===== config.mk =====
export PLATFORM = ihp-sg13g2
export DESIGN_NAME = change_dispenser
export DESIGN_NICKNAME = d
export VERILOG_FILES = /design/src/rtl/change_dispenser.sv
export SDC_FILE = /design/constraint.sdc
export NUM_CORES = 1
export LEC_CHECK = 0
export BUFFER_PORTS_ARGS = -buffer_cell sg13g2_buf_2
export CORE_AREA = 24 24 87 90
export CTS_CLUSTER_SIZE = 8
export DETAILED_ROUTE_END_ITERATION = 8
export DIE_AREA = 0 0 111 114
export GPL_ROUTABILITY_DRIVEN = 0
export PLACE_DENSITY = 0.8
export SLEW_MARGIN = 20
export SYNTH_ARGS = -nofsm -noshare
export SYNTH_HDL_FRONTEND = slang
export SYNTH_SLANG_ARGS = --single-unit

===== constraint.sdc =====
create_clock -name clock -period 2.12 [get_ports clock]
set_input_delay 0.212 -clock clock [delete_from_list [all_inputs] [get_ports clock]]
set_output_delay 0.212 -clock clock [all_outputs]
set_load 0.03 [all_outputs]

===== src/rtl/change_dispenser.sv =====
// Vend-then-change dispenser: drives the vend motor, then ejects change greedily as Q/D/N coins.
// Optional ACK_TIMEOUT_EN adds a vend/eject acknowledge watchdog that raises the sticky fault flag.
module change_dispenser #(
  parameter int CHANGE_W       = 3,
  parameter int GAP_CYCLES     = 2,
  parameter int TIMEOUT_CYCLES = 1024
) (
  input  logic                clock,
  input  logic                reset,
  input  logic                release_soda,
  input  logic [CHANGE_W-1:0] change,
  output logic                vend_motor,
  input  logic                vend_done,
  output logic [2:0]          coin_eject,
  input  logic                eject_ack,
  output logic                busy,
  output logic                overrun,
  output logic                fault,
  input  logic                clear_err
);

  localparam int GAP_W = (GAP_CYCLES > 1) ? $clog2(GAP_CYCLES) : 1;

  typedef enum logic [2:0] {
    S_IDLE  = 3'd0,
    S_VEND  = 3'd1,
    S_SEL   = 3'd2,
    S_EJECT = 3'd3,
    S_GAP   = 3'd4
  } state_t;

  state_t              r_state;
  state_t              w_state_nx;

  logic [CHANGE_W-1:0] r_q;
  logic [CHANGE_W-1:0] r_d;
  logic [CHANGE_W-1:0] r_n;
  logic [CHANGE_W-1:0] r_pq;
  logic [CHANGE_W-1:0] r_pd;
  logic [CHANGE_W-1:0] r_pn;
  logic                r_pend_vld;
  logic [2:0]          r_sel;
  logic [GAP_W-1:0]    r_gap_cnt;
  logic                r_overrun;

  logic [31:0]         w_chg32;
  logic [2:0]          w_rem;
  logic [CHANGE_W-1:0] w_cap_q;
  logic [CHANGE_W-1:0] w_cap_d;
  logic [CHANGE_W-1:0] w_cap_n;
  logic [CHANGE_W-1:0] w_ld_q;
  logic [CHANGE_W-1:0] w_ld_d;
  logic [CHANGE_W-1:0] w_ld_n;

  logic                w_load_work;
  logic                w_store_pend;
  logic                w_pend_clr;
  logic                w_ovr_set;
  logic                w_dec;
  logic                w_timeout;
  logic                w_to_hit;
  logic [2:0]          w_sel_nx;

  // Greedy breakdown in nickels: 5 nickels per quarter, 2 per dime, remainder is a nickel.
  assign w_chg32 = 32'(change);
  assign w_cap_q = CHANGE_W'(w_chg32 / 32'd5);
  assign w_rem   = 3'(w_chg32 % 32'd5);
  assign w_cap_d = CHANGE_W'(w_rem[2:1]);
  assign w_cap_n = CHANGE_W'(w_rem[0]);

  assign w_ld_q = r_pend_vld ? r_pq : w_cap_q;
  assign w_ld_d = r_pend_vld ? r_pd : w_cap_d;
  assign w_ld_n = r_pend_vld ? r_pn : w_cap_n;

`ifdef ACK_TIMEOUT_EN
  localparam int TO_W = (TIMEOUT_CYCLES > 1) ? $clog2(TIMEOUT_CYCLES) : 1;

  logic [TO_W-1:0] r_to_cnt;
  logic            r_fault;

  assign w_to_hit = (r_to_cnt == TO_W'(TIMEOUT_CYCLES - 1));

  // Counter restarts whenever VEND/EJECT is (re)entered, so each wait gets a full budget.
  always_ff @(posedge clock or negedge reset) begin
    if (!reset) begin
      r_to_cnt <= '0;
    end else if (((r_state == S_VEND) || (r_state == S_EJECT)) && (w_state_nx == r_state)) begin
      r_to_cnt <= r_to_cnt + 1'b1;
    end else begin
      r_to_cnt <= '0;
    end
  end

  always_ff @(posedge clock or negedge reset) begin
    if (!reset) begin
      r_fault <= 1'b0;
    end else begin
      r_fault <= w_timeout | (r_fault & ~clear_err);
    end
  end

  assign fault = r_fault;
`else
  logic w_unused_to;

  assign w_unused_to = (TIMEOUT_CYCLES == 0);
  assign w_to_hit    = 1'b0;
  assign fault       = 1'b0;
`endif

  always_comb begin
    w_state_nx   = r_state;
    w_load_work  = 1'b0;
    w_store_pend = 1'b0;
    w_pend_clr   = 1'b0;
    w_ovr_set    = 1'b0;
    w_dec        = 1'b0;
    w_timeout    = 1'b0;
    w_sel_nx     = r_sel;

    case (r_state)
      S_IDLE: begin
        // Pending request has priority; a simultaneous new request refills the freed slot.
        if (r_pend_vld) begin
          w_state_nx  = S_VEND;
          w_load_work = 1'b1;
          if (release_soda) begin
            w_store_pend = 1'b1;
          end else begin
            w_pend_clr = 1'b1;
          end
        end else if (release_soda) begin
          w_state_nx  = S_VEND;
          w_load_work = 1'b1;
        end
      end
      S_VEND: begin
        if (vend_done) begin
          w_state_nx = S_SEL;
        end else if (w_to_hit) begin
          w_timeout  = 1'b1;
          w_state_nx = S_IDLE;
        end
      end
      S_SEL: begin
        if (r_q != '0) begin
          w_sel_nx   = 3'b001;
          w_state_nx = S_EJECT;
        end else if (r_d != '0) begin
          w_sel_nx   = 3'b010;
          w_state_nx = S_EJECT;
        end else if (r_n != '0) begin
          w_sel_nx   = 3'b100;
          w_state_nx = S_EJECT;
        end else begin
          w_state_nx = S_IDLE;
        end
      end
      S_EJECT: begin
        if (eject_ack) begin
          w_dec      = 1'b1;
          w_state_nx = (GAP_CYCLES == 0) ? S_SEL : S_GAP;
        end else if (w_to_hit) begin
          w_timeout  = 1'b1;
          w_state_nx = S_IDLE;
        end
      end
      S_GAP: begin
        if (r_gap_cnt == GAP_W'(GAP_CYCLES - 1)) begin
          w_state_nx = S_SEL;
        end
      end
      default: begin
        w_state_nx = S_IDLE;
      end
    endcase

    if ((r_state != S_IDLE) && release_soda) begin
      if (!r_pend_vld) begin
        w_store_pend = 1'b1;
      end else begin
        w_ovr_set = 1'b1;
      end
    end
  end

  always_ff @(posedge clock or negedge reset) begin
    if (!reset) begin
      r_state <= S_IDLE;
    end else begin
      r_state <= w_state_nx;
    end
  end

  always_ff @(posedge clock or negedge reset) begin
    if (!reset) begin
      r_q <= '0;
      r_d <= '0;
      r_n <= '0;
    end else if (w_load_work) begin
      r_q <= w_ld_q;
      r_d <= w_ld_d;
      r_n <= w_ld_n;
    end else if (w_dec) begin
      if (r_sel[0]) r_q <= r_q - 1'b1;
      if (r_sel[1]) r_d <= r_d - 1'b1;
      if (r_sel[2]) r_n <= r_n - 1'b1;
    end else if (w_timeout) begin
      r_q <= '0;
      r_d <= '0;
      r_n <= '0;
    end
  end

  always_ff @(posedge clock or negedge reset) begin
    if (!reset) begin
      r_pq       <= '0;
      r_pd       <= '0;
      r_pn       <= '0;
      r_pend_vld <= 1'b0;
    end else if (w_store_pend) begin
      r_pq       <= w_cap_q;
      r_pd       <= w_cap_d;
      r_pn       <= w_cap_n;
      r_pend_vld <= 1'b1;
    end else if (w_pend_clr) begin
      r_pend_vld <= 1'b0;
    end
  end

  always_ff @(posedge clock or negedge reset) begin
    if (!reset) begin
      r_sel     <= 3'b000;
      r_gap_cnt <= '0;
      r_overrun <= 1'b0;
    end else begin
      r_sel     <= w_sel_nx;
      r_gap_cnt <= (r_state == S_GAP) ? r_gap_cnt + 1'b1 : '0;
      // A drop in the same cycle as clear_err must survive the clear.
      r_overrun <= w_ovr_set | (r_overrun & ~clear_err);
    end
  end

  assign vend_motor = (r_state == S_VEND);
  assign coin_eject = (r_state == S_EJECT) ? r_sel : 3'b000;
  assign busy       = (r_state != S_IDLE) | r_pend_vld;
  assign overrun    = r_overrun;

endmodule


### After elaboration in Yosys (flattened, before gate mapping)

Index checks and enable logic that the tools add are counted.
Widths: inputs -> output; s select.

* input port bits: 9
* bits in registers: 24
* output and inout bits: 7
* logic and storage cells: 88

* reductions and logical operators: 14
* $add $sub $neg: 4
* equal/unequal tests: 11
* divide/modulo/power cells: 2
* bitwise logic cells: 4
* mux-type cells: 42

Operators with widths (count)
* $mux 3: 19
* $div 3x3->32 const B: 1
* $mod 3x3->32 const B: 1
* $mux 1: 18
* $pmux 3 s5: 1
* $reduce_bool 3->1: 5
* $ne 3x3->1 const B: 4
* $sub 3x1->3 const B: 3
* $mux 2: 4
* $reduce_and 2->1: 4
* $eq 3x2->1 const B: 2
* $ne 2x2->1 const B: 2
* $reduce_and 4->1: 1
* $reduce_bool 2->1: 2
* $eq 3x1->1 const B: 1
* $eq 3x3->1 const B: 1
* $logic_not 3->1: 1
* $ne 2x1->1 const B: 1
* $or 1x1->1: 2
* $add 1x1->1 const B: 1
* $and 1x1->1: 1
* $logic_and 1x1->1: 1
* $not 1->1: 1

### Logic depth before layout (Yosys ltp)

Gate-level depths: netlist of the first run.

* word-level depth: 6
* gate-level depth with buffers: 7
* gate-level depth less buffers: 5

### Worst setup path before layout of the first run

OpenSTA, ideal clock, no wires.

* kind: reg2reg
* from: register r_state[1]
* to: register r_pd[0]
* data required time: 1.998 ns
* arrival time: 0.974 ns
* library setup time: 0.122 ns
* path buffers: 2
* setup slack: 1.024 ns
* period minus slack after synthesis: 1.096 ns
* cell stages (with the launch flop): 7
* cells stage by stage: dfrbpq_1 > buf_8 > nor3_1 > nand2b_1 > nand3_1 > buf_2 > mux2_1

* longest elaborated chain between the ends: 4
* elaborated cells between the ends (all ways): 6
* classes of those cells: mux (3); reduce/logical (3)

RTL lines
* start: declaration: line 32 `state_t r_state;`
* start signal: assignment: line 191 `r_state <= w_state_nx;`
* $logic_not 3->1: line 121 `case (r_state)`
* $mux 1: line 121
* $mux 1: line 179 `if (!r_pend_vld) begin`
* $mux 1 *: line 178 `if ((r_state != S_IDLE) && release_soda) begin`
* end signal: assignment: line 223 `r_pd <= w_cap_d;`
* end: declaration: line 39 `logic [CHANGE_W-1:0] r_pd;`

Every way passes the cells marked *; elsewhere a longest branch is shown, timed or not.
A chain may end at the register's enable or synchronous reset.

### Worst setup path in the final report of the first run

* from: register r_state[1]
* to: output port coin_eject[1]

* longest elaborated chain between the ends: 2

RTL lines
* $eq 3x2->1: line 245 `assign coin_eject = (r_state == S_EJECT) ? r_sel : 3'b000;`
* $mux 3: line 245
* end: declaration: line 14 `output logic [2:0] coin_eject,`

Every way passes these cells.

==> flow_summary.json, run 1 <==
{
  "buffer_ports.inserted": 14,
  "layout_common_cells": "dfrbpq_1, buf_2, o21ai_1",
  "antenna_left": 0,
  "grt_use_metal4_pct": 0.116,
  "reg2reg_depth": 6,
  "synthesis.area_um2": 2240,
  "io_pins": 16,
  "hold_path_depth": 2,
  "cp_num_buf_inv": 3,
  "relSlewSlack_pct": 89.6,
  "clockPowerShare_pct": 8.5,
  "drv_cap": 0,
  "end_kind": "primary output",
  "cts_tree": "built",
  "sw_frac_of_total_pct": 31.1,
  "tightest_slew_ns": 0.260,
  "diodes": 0,
  "num_tap_cells": 0,
  "cpPeakStageDelay_ns": 0.23,
  "ys_seq_area_share_pct": 48.2,
  "final_util_pct": 61.9,
  "syn_avg_cell_area_um2": 16.1,
  "netSwitchingPower_w": 0.000521,
  "seq_power_share_pct": 54.5,
  "syn_to_final_growth_pct": 5.36,
  "cts-root-buf": "buf_2",
  "worst_path_most_repeated_cell": "buf_1",
  "antenna_found_initial": 0,
  "rsz0062_at_grt": "false",
  "fin_crit_sh_pct": 63.3,
  "core-area_um2": 3800,
  "hold_buffers": 0,
  "crit_arrival_ns": 1.13,
  "use_metal3_pct": 6.56,
  "first_iter_violations": 60,
  "final_common_cell": "dfrbpq_1",
  "hp-class": "in2reg",
  "grt_util_metal2_pct": 11.5,
  "synth_seq_cells": 22,
  "hpwl_mm": 2.79,
  "busiest_layer": "Metal2",
  "grt_max_degree": 9,
  "clkSlewWorstSetupHoldPaths_ns": 0.07,
  "power_frac_comb_pct": 37.0,
  "vias": 950,
  "initial_utilization_pct": 58.8,
  "synth_top_area_cell": "dfrbpq_1",
  "fin_setup_tns_ns": 0,
  "drive_above_1_share_pct": 15.7,
  "min_to": "overrun",
  "setup_viol": 0,
  "wirelength_mm": 3.57,
  "reg2reg_to": "r_q[2]",
  "dieArea_um2": 12700,
  "ir_drop_uv": 4670,
  "cts_sinks": 22,
  "grt_overflow": 0,
  "min_period_ns": 1.34,
  "outcome": "completed",
  "cp_max_fo": 8,
  "fin_skew_ns": 0.00739,
  "path_cells": "buf_1, and2_2, buf_1, and2_1, buf_2",
  "cts_buffers": 5,
  "die_x_um": 111,
  "crit_required_ns": 1.91,
  "wl_per_cell_um": 22.4,
  "drc": 0,
  "grt.total_usage_pct": 4.37,
  "routed_via_density": 5.97,
  "cts_max_path_buffers": 2,
  "p_leak_nw": 102,
  "startpoint_type": "flop",
  "internal-power_w": 0.00115,
  "grt_pass1_vias": 990,
  "cts_resized": 0,
  "worstSkewPairLatency_ns": 0.21,
  "synthCells": 139,
  "finalMaxSlewViolations": 0,
  "yosysUniqueCellTypes": 28,
  "critical_path_class": "reg2out",
  "drv_fanout": 0,
  "p_per_area_nw_per_um2": 711,
  "r2r-start": "r_state[1]",
  "synthTopCellsByArea": "dfrbpq_1, o21ai_1, nor2_1, mux2_1, and2_1",
  "syn-num-nets": 148,
  "max_freq_mhz": 746,
  "synth_top_area_share_pct": 48.2,
  "drtPass1Iterations": 4,
  "die_h_um": 114,
  "post-cts-setup-buffers": 0,
  "synth-warning-count": 1,
  "worst_hold_startpoint": "clear_err",
  "critPathSlowestCell": "dfrbpq_1",
  "std_cell_rows": 16,
  "cp_top_family": "buffers and inverters",
  "h-tree-depth": 2,
  "grt_first_pass_wirelength_mm": 6.09,
  "nets": 168,
  "hold_viol_final": 0,
  "r2r_setup_slack_ns": 0.91
}
-- per-layer routing --
metal	share of wire [%]	routed length, um	vias to the layer above
Metal1	-	-	518
Metal2	56	1980	417
Metal3	41	1480	15
Metal4	2.9	105	0
Metal5	0	0	-
-- power by group through the flow --
stage               Combinational, W  Clock, W  Sequential, W
floorplan                   0.000547         0       0.000909
global placement            0.000598         0       0.000918
detailed placement          0.000617         0       0.000926
CTS                         0.000622  0.000143       0.000913
global route                0.000699  0.000162       0.000933
finish                      0.000619  0.000142       0.000913
-- per-stage QoR --
| step | power [W] | setup slack [ns] | std cells | hold WS [ns] | instance area [um^2] |
|---|---|---|---|---|---|
| final | 0.00167 | 0.779 | 159 | 0.151 | 2360 |
| after global placement | 0.00152 | 0.971 | 152 | 0.276 | 2300 |
| after global routing | 0.00179 | 0.658 | 159 | 0.143 | 2360 |
| after floorplan | 0.00146 | 1.02 | 139 | 0.263 | 2240 |
| after detailed placement | 0.00154 | 0.941 | 152 | 0.278 | 2300 |
| after CTS | 0.00168 | 0.776 | 159 | 0.147 | 2360 |
-- cell families after synthesis --
kind of cell,synth area share [%]
xor+xnor,3.90
compound gates,12.2
simple gates,24.8
flops,48.2
other cells,0.325
buf+inv,6.57
mux,4.06
-- worst max path at each step --
stage	start	to	slack (ns)	cells past startpoint
finish	r_state[1]	coin_eject[1]	0.78	5
global route	r_state[1]	coin_eject[1]	0.66	5
CTS	r_state[1]	coin_eject[1]	0.78	5
detailed placement	r_state[1]	r_q[2]	0.94	6
global placement	r_state[1]	r_q[2]	0.97	6
floorplan	r_state[1]	r_pd[0]	1.02	6
-- synthesized netlist by cell type, drive strengths merged --
master and count:
or3 1, nand4 3, nand3 6, xor2 3, xnor2 3, nand2 9, buf 8, tielo 1
nor2 16, a21oi 8, or4 1, mux2 5, o21ai 18, inv 6, and2 10, nor3 5
nand2b 4, dfrbpq 22, a22oi 1, nor2b 6, or2 1, a21o 2
-- flip-flops by register name, indices dropped and copies added (netlist names) --
name,cells
overrun,1
r_d,3
r_gap_cnt,1
r_n,3
r_pd,2
r_pend_vld,1
r_pn,1
r_pq,1
r_q,3
r_sel,3
r_state,3
-- area by class of cell --
class | count | area [um^2]
multi-input cells | 102 | 1000
repair buffers | 21 | 178
fillers | 199 | 1450
tie cells | 1 | 7.26
clock inverters | 2 | 10.9
flip-flops and latches | 22 | 1080
inverters | 6 | 32.7
clock buffers | 5 | 45.4
-- worst register-to-register path: stages, from the launching register on --
cell and delay [ns]:
dfrbpq_1 0.23, buf_1 0.17, and2_2 0.15, buf_1 0.14
nand4_1 0.19, xor2_1 0.15, nor2_2 0.06
Power figures use the tool's default switching activity.
==> inputs of run 2 (changes only) <==
CORE_AREA = unset   (was 24 24 87 90)
CORE_MARGIN = 24   (was unset)
CORE_UTILIZATION = 52   (was unset)
DIE_AREA = unset   (was 0 0 111 114)
PLACE_DENSITY = 0.77   (was 0.8)
clock period = 1.1 ns   (was 2.12 ns; I/O delays follow)
==> run 2 against run 1 <==
  * Final area increased by 6.0%
  * Critical path type is now reg2reg
  * Via count increased by 9.5%
  * Combinational power increased by 120%
  * Die area increased by 1.9%
  * Utilization increased by 1.3 points
==> flow_summary.json, run 2 (same netlist as run 1, synthesis figures left out) <==
{
  "syn_to_final_growth_pct": 11.7,
  "crit_arrival_ns": 1.12,
  "grt_overflow": 0,
  "num_tap_cells": 0,
  "cts_tree": "built",
  "wl_metal2_mm": 1.94,
  "rsz0062_at_grt": "true",
  "routed_via_density": 6.19,
  "grt_max_degree": 9,
  "end_kind": "flop",
  "cts_max_path_buffers": 2,
  "grt_pass1_vias": 1022,
  "drv_cap": 0,
  "layout_common_cells": "dfrbpq_1, o21ai_1, buf_2",
  "cts_buffers": 5,
  "final_common_cell": "dfrbpq_1",
  "antenna_left": 0,
  "fin_area_um2": 2500,
  "nets": 177,
  "wl_per_cell_um": 21.7,
  "p_per_area_nw_per_um2": 1360,
  "buffer_ports.inserted": 14,
  "ir_drop_uv": 12600,
  "min_period_ns": 1.03,
  "first_iter_violations": 71,
  "hp-class": "in2reg",
  "hold_viol_final": 0,
  "crit_required_ns": 1.19,
  "grt.total_usage_pct": 4.25,
  "h-tree-depth": 2,
  "io_pins": 16,
  "drive_above_1_share_pct": 19.6,
  "diodes": 0,
  "cts_sinks": 22,
  "finalMaxSlewViolations": 0,
  "max_freq_mhz": 967,
  "setup_viol": 0,
  "r2r_setup_slack_ns": 0.07,
  "hpwl_mm": 2.88,
  "fin_skew_ns": 0.00382,
  "startpoint_type": "flop",
  "cp_max_fo": 6,
  "critical_path_class": "reg2reg",
  "cts-root-buf": "buf_2",
  "fin_setup_tns_ns": 0,
  "worstSkewPairLatency_ns": 0.21,
  "vias": 1040,
  "p_leak_nw": 103,
  "grt_first_pass_wirelength_mm": 5.92,
  "hold_buffers": 0,
  "wirelength_mm": 3.65,
  "die_x_um": 114,
  "antenna_found_initial": 0,
  "drtPass1Iterations": 4,
  "initial_utilization_pct": 56.6,
  "dieArea_um2": 12900,
  "clkSlewWorstSetupHoldPaths_ns": 0.07,
  "tightest_slew_ns": 0.215,
  "placed_area_um2": 2340,
  "outcome": "completed",
  "wl_metal4_um": 108,
  "core-area_um2": 3950,
  "fin_crit_sh_pct": 94.0,
  "metal3WireLength_mm": 1.61,
  "std_cell_rows": 16,
  "drv_fanout": 0,
  "relSlewSlack_pct": 91.4,
  "die_h_um": 114,
  "drc": 0
}
==> run 2: path summary, 6_finish.rpt <==
| kind | start | endpoint | cells after the start |
|---|---|---|---|
| setup reg to reg | r_state[0] | r_q[2] | 6 |
| min in group asynchronous | reset | r_d[2] | 1 |
| hold / removal | clear_err | overrun | 2 |
| hold reg to reg | r_pq[0] | r_pq[0] | 2 |
| setup / recovery | r_state[0] | r_q[2] | 6 |
| max in group asynchronous | reset | r_sel[0] | 2 |
==> run 2: what timing repair did <==
item / CTS / global route
setup buffers: 2 / 2
endpoints found under the setup margin: 3 / 16
gates resized for setup: 1 / 11
pin swaps: 1 / 3
==> run 2: report_power, final <==
group / internal [W] / switching, W / total [W]
Clock: 0.0000964 / 0.000177 / 0.000273
Combinational: 0.000656 / 0.000701 / 0.00136
Sequential: 0.00160 / 0.000179 / 0.00178
==> run 2: per-layer routing <==
| metal | share of wire [%] | up-vias | track usage (%) |
|---|---|---|---|
| Metal1 | - | 537 | - |
| Metal2 | 53 | 474 | 11.0 |
| Metal3 | 44 | 29 | 6.49 |
| Metal4 | 3.0 | 0 | 0 |
| Metal5 | 0 | - | 0 |
==> run 2: layout make-up <==
cell class / count / area [um^2]
fill: 210 / 1450
sequential: 22 / 1080
multi-input combinational: 102 / 1010
timing repair buffer: 30 / 305
clock buffer: 5 / 45.4
inverter: 6 / 32.7
clock inverter: 2 / 10.9
tie: 1 / 7.26
==> run 2: per-stage QoR <==
| step | hold WS (ns) | cells | power, W | utilization, % | setup slack, ns |
|---|---|---|---|---|---|
| 6_report | 0.0367 | 168 | 0.00341 | 63.2 | 0.0659 |
| 5_1_grt | 0.00742 | 168 | 0.00362 | 63.2 | -0.0241 |
| 4_1_cts | 0.0346 | 166 | 0.00332 | 61.1 | 0.0253 |
| 3_5_place_dp | 0.258 | 157 | 0.00303 | 59.1 | 0.0936 |
| 3_3_place_gp | 0.250 | 157 | 0.00297 | 59.1 | 0.124 |
| 2_1_floorplan | 0.191 | 139 | 0.00281 | - | 0.00393 |
==> run 2: worst max-delay path: stages, from the launching register on <==
cell	delay, ns
dfrbpq_2	0.22
nor2b_2	0.11
and2_2	0.11
buf_4	0.10
nand4_1	0.17
xor2_1	0.15
nor2_2	0.06
==> inputs of run 3 (changes only) <==
SKIP_CTS_REPAIR_TIMING = 1   (was unset)
clock period = 0.95 ns   (was 1.1 ns; I/O delays follow)
==> run 3 against run 2 <==
  * The flow now finishes with violations (negative setup slack)
  * Via count decreased by 3.2%
  * Critical path type unchanged
  * Count of clock-buffer cells in the layout unchanged
  * Hold slack better by 0.051 ns
  * First-iteration DRC count up 8.5%
  * Final area up 6.2%
  * Sequential share of layout area shrank 2.5 points
  * Clock skew rose by 0.0011 ns
==> flow_summary.json, run 3 (same netlist as run 1, synthesis figures left out) <==
{
  "outcome": "complete, but fails checks",
  "failed_checks": "negative setup slack",
  "critical_path_class": "reg2reg",
  "worst_path_most_repeated_cell": "buf_1",
  "seq_power_share_pct": 49.8,
  "fin_area_um2": 2650,
  "placed_area_um2": 2400,
  "std_cell_rows": 16,
  "place_ws_ns": -0.0109,
  "syn_to_final_growth_pct": 18.6,
  "io_pins": 16,
  "critPathSlowestCell": "dfrbpq_2",
  "fin_crit_sh_pct": 115,
  "power_frac_comb_pct": 42.9,
  "drc": 0,
  "drive_above_1_share_pct": 23.6,
  "routed_via_density": 5.66,
  "crit_arrival_ns": 1.17,
  "cts_buffers": 5,
  "wl_per_cell_um": 21.1,
  "final_common_cell": "dfrbpq_1",
  "dp.cells": 163,
  "cpPeakStageDelay_ns": 0.20,
  "ir_drop_uv": 16800,
  "diodes": 0,
  "internal-power_w": 0.00288,
  "rsz0062_at_grt": "true",
  "layout_common_cells": "dfrbpq_1, o21ai_1, buf_2, buf_1, nor2_1",
  "fin_skew_ns": 0.00493,
  "antenna_left": 0,
  "tightest_slew_ns": 0.254,
  "die_h_um": 114,
  "core-area_um2": 3950,
  "crit_required_ns": 1.03,
  "first_iter_violations": 77,
  "fin_setup_tns_ns": -0.777,
  "cp_num_buf_inv": 2,
  "vias": 1007,
  "cts_max_path_buffers": 2,
  "h-tree-depth": 2,
  "grt_pass1_vias": 993,
  "grt_max_degree": 9,
  "clkSlewWorstSetupHoldPaths_ns": 0.07,
  "sw_frac_of_total_pct": 30.7,
  "setup_viol": 14,
  "cp_max_fo": 6,
  "buffer_ports.inserted": 14,
  "stdcell_count": 178,
  "grt.total_usage_pct": 4.15,
  "dieArea_um2": 12900,
  "hp-class": "in2reg",
  "nets": 187,
  "max_freq_mhz": 919,
  "finalMaxSlewViolations": 0,
  "drv_fanout": 0,
  "startpoint_type": "flop",
  "drv_cap": 0,
  "cts_sinks": 22,
  "netSwitchingPower_w": 0.00128,
  "relSlewSlack_pct": 89.9,
  "worstSkewPairLatency_ns": 0.20,
  "cts-root-buf": "buf_2",
  "cp_top_family": "simple AND/OR/NAND/NOR gates",
  "end_kind": "flop",
  "wirelength_mm": 3.76,
  "grt_overflow": 0,
  "clockPowerShare_pct": 7.3,
  "p_per_area_nw_per_um2": 1570,
  "grt_first_pass_wirelength_mm": 5.77,
  "path_cells": "nor2b_2, and2_2, buf_1, nand3_1, buf_1, o21ai_1, a21oi_1",
  "p_leak_nw": 97.2,
  "initial_utilization_pct": 56.6,
  "power.total_w": 0.00416,
  "num_tap_cells": 0,
  "die_x_um": 114,
  "antenna_found_initial": 0,
  "worst_slack_ns": -0.139,
  "min_period_ns": 1.09,
  "cts_tree": "built",
  "hpwl_mm": 2.83,
  "hold_viol_final": 0,
  "drtPass1Iterations": 4
}
==> run 3: per-stage QoR <==
stage          util, %  hold WS (ns)
2_1_floorplan        -         0.176
3_3_place_gp      60.8         0.236
3_5_place_dp      60.8         0.240
4_1_cts           62.2        0.0195
5_1_grt           67.1        0.0686
6_report          67.1        0.0876
==> run 3: final timing paths <==
check / startpoint / endpoint / slack (ns) / cells after the start
setup / recovery: r_state[0] / r_n[1] / -0.14 / 7
hold / removal: release_soda / overrun / 0.09 / 3
setup reg to reg: r_state[0] / r_n[1] / -0.14 / 7
hold reg to reg: r_pn[0] / r_pn[0] / 0.30 / 2
max in group asynchronous: reset / r_q[2] / 0.59 / 2
min in group asynchronous: reset / r_pq[0] / 0.11 / 1
==> run 3: layer usage <==
layer	GRT usage [%]	vias to the layer above	wire, um
Metal4	0.373	0	150
Metal2	10.4	424	2040
Metal1	-	555	-
Metal3	6.35	28	1570
Metal5	0	-	0
==> run 3: worst reg2reg max path: stages, from the launching register on <==
cell	delay (ns)
dfrbpq_2	0.20
nor2b_2	0.11
and2_2	0.15
buf_1	0.08
nand3_1	0.15
buf_1	0.11
o21ai_1	0.10
a21oi_1	0.08
==> run 3: area by class of cell <==
cell class              count  area [um^2]
repair buffers             40          435
clock buffers               5         45.4
inverters                   6         32.7
flip-flops and latches     22         1080
multi-input cells         102         1040
clock inverters             2         10.9
fillers                   198         1300
tie cells                   1         7.26
==> run 3: power groups by stage <==
stage | Combinational, W | Clock (W) | Sequential [W]
global route | 0.00196 | 0.000351 | 0.00212
finish | 0.00179 | 0.000304 | 0.00207
detailed placement | 0.00149 | 0 | 0.00208
CTS | 0.00150 | 0.000317 | 0.00206
global placement | 0.00143 | 0 | 0.00207
floorplan | 0.00123 | 0 | 0.00204
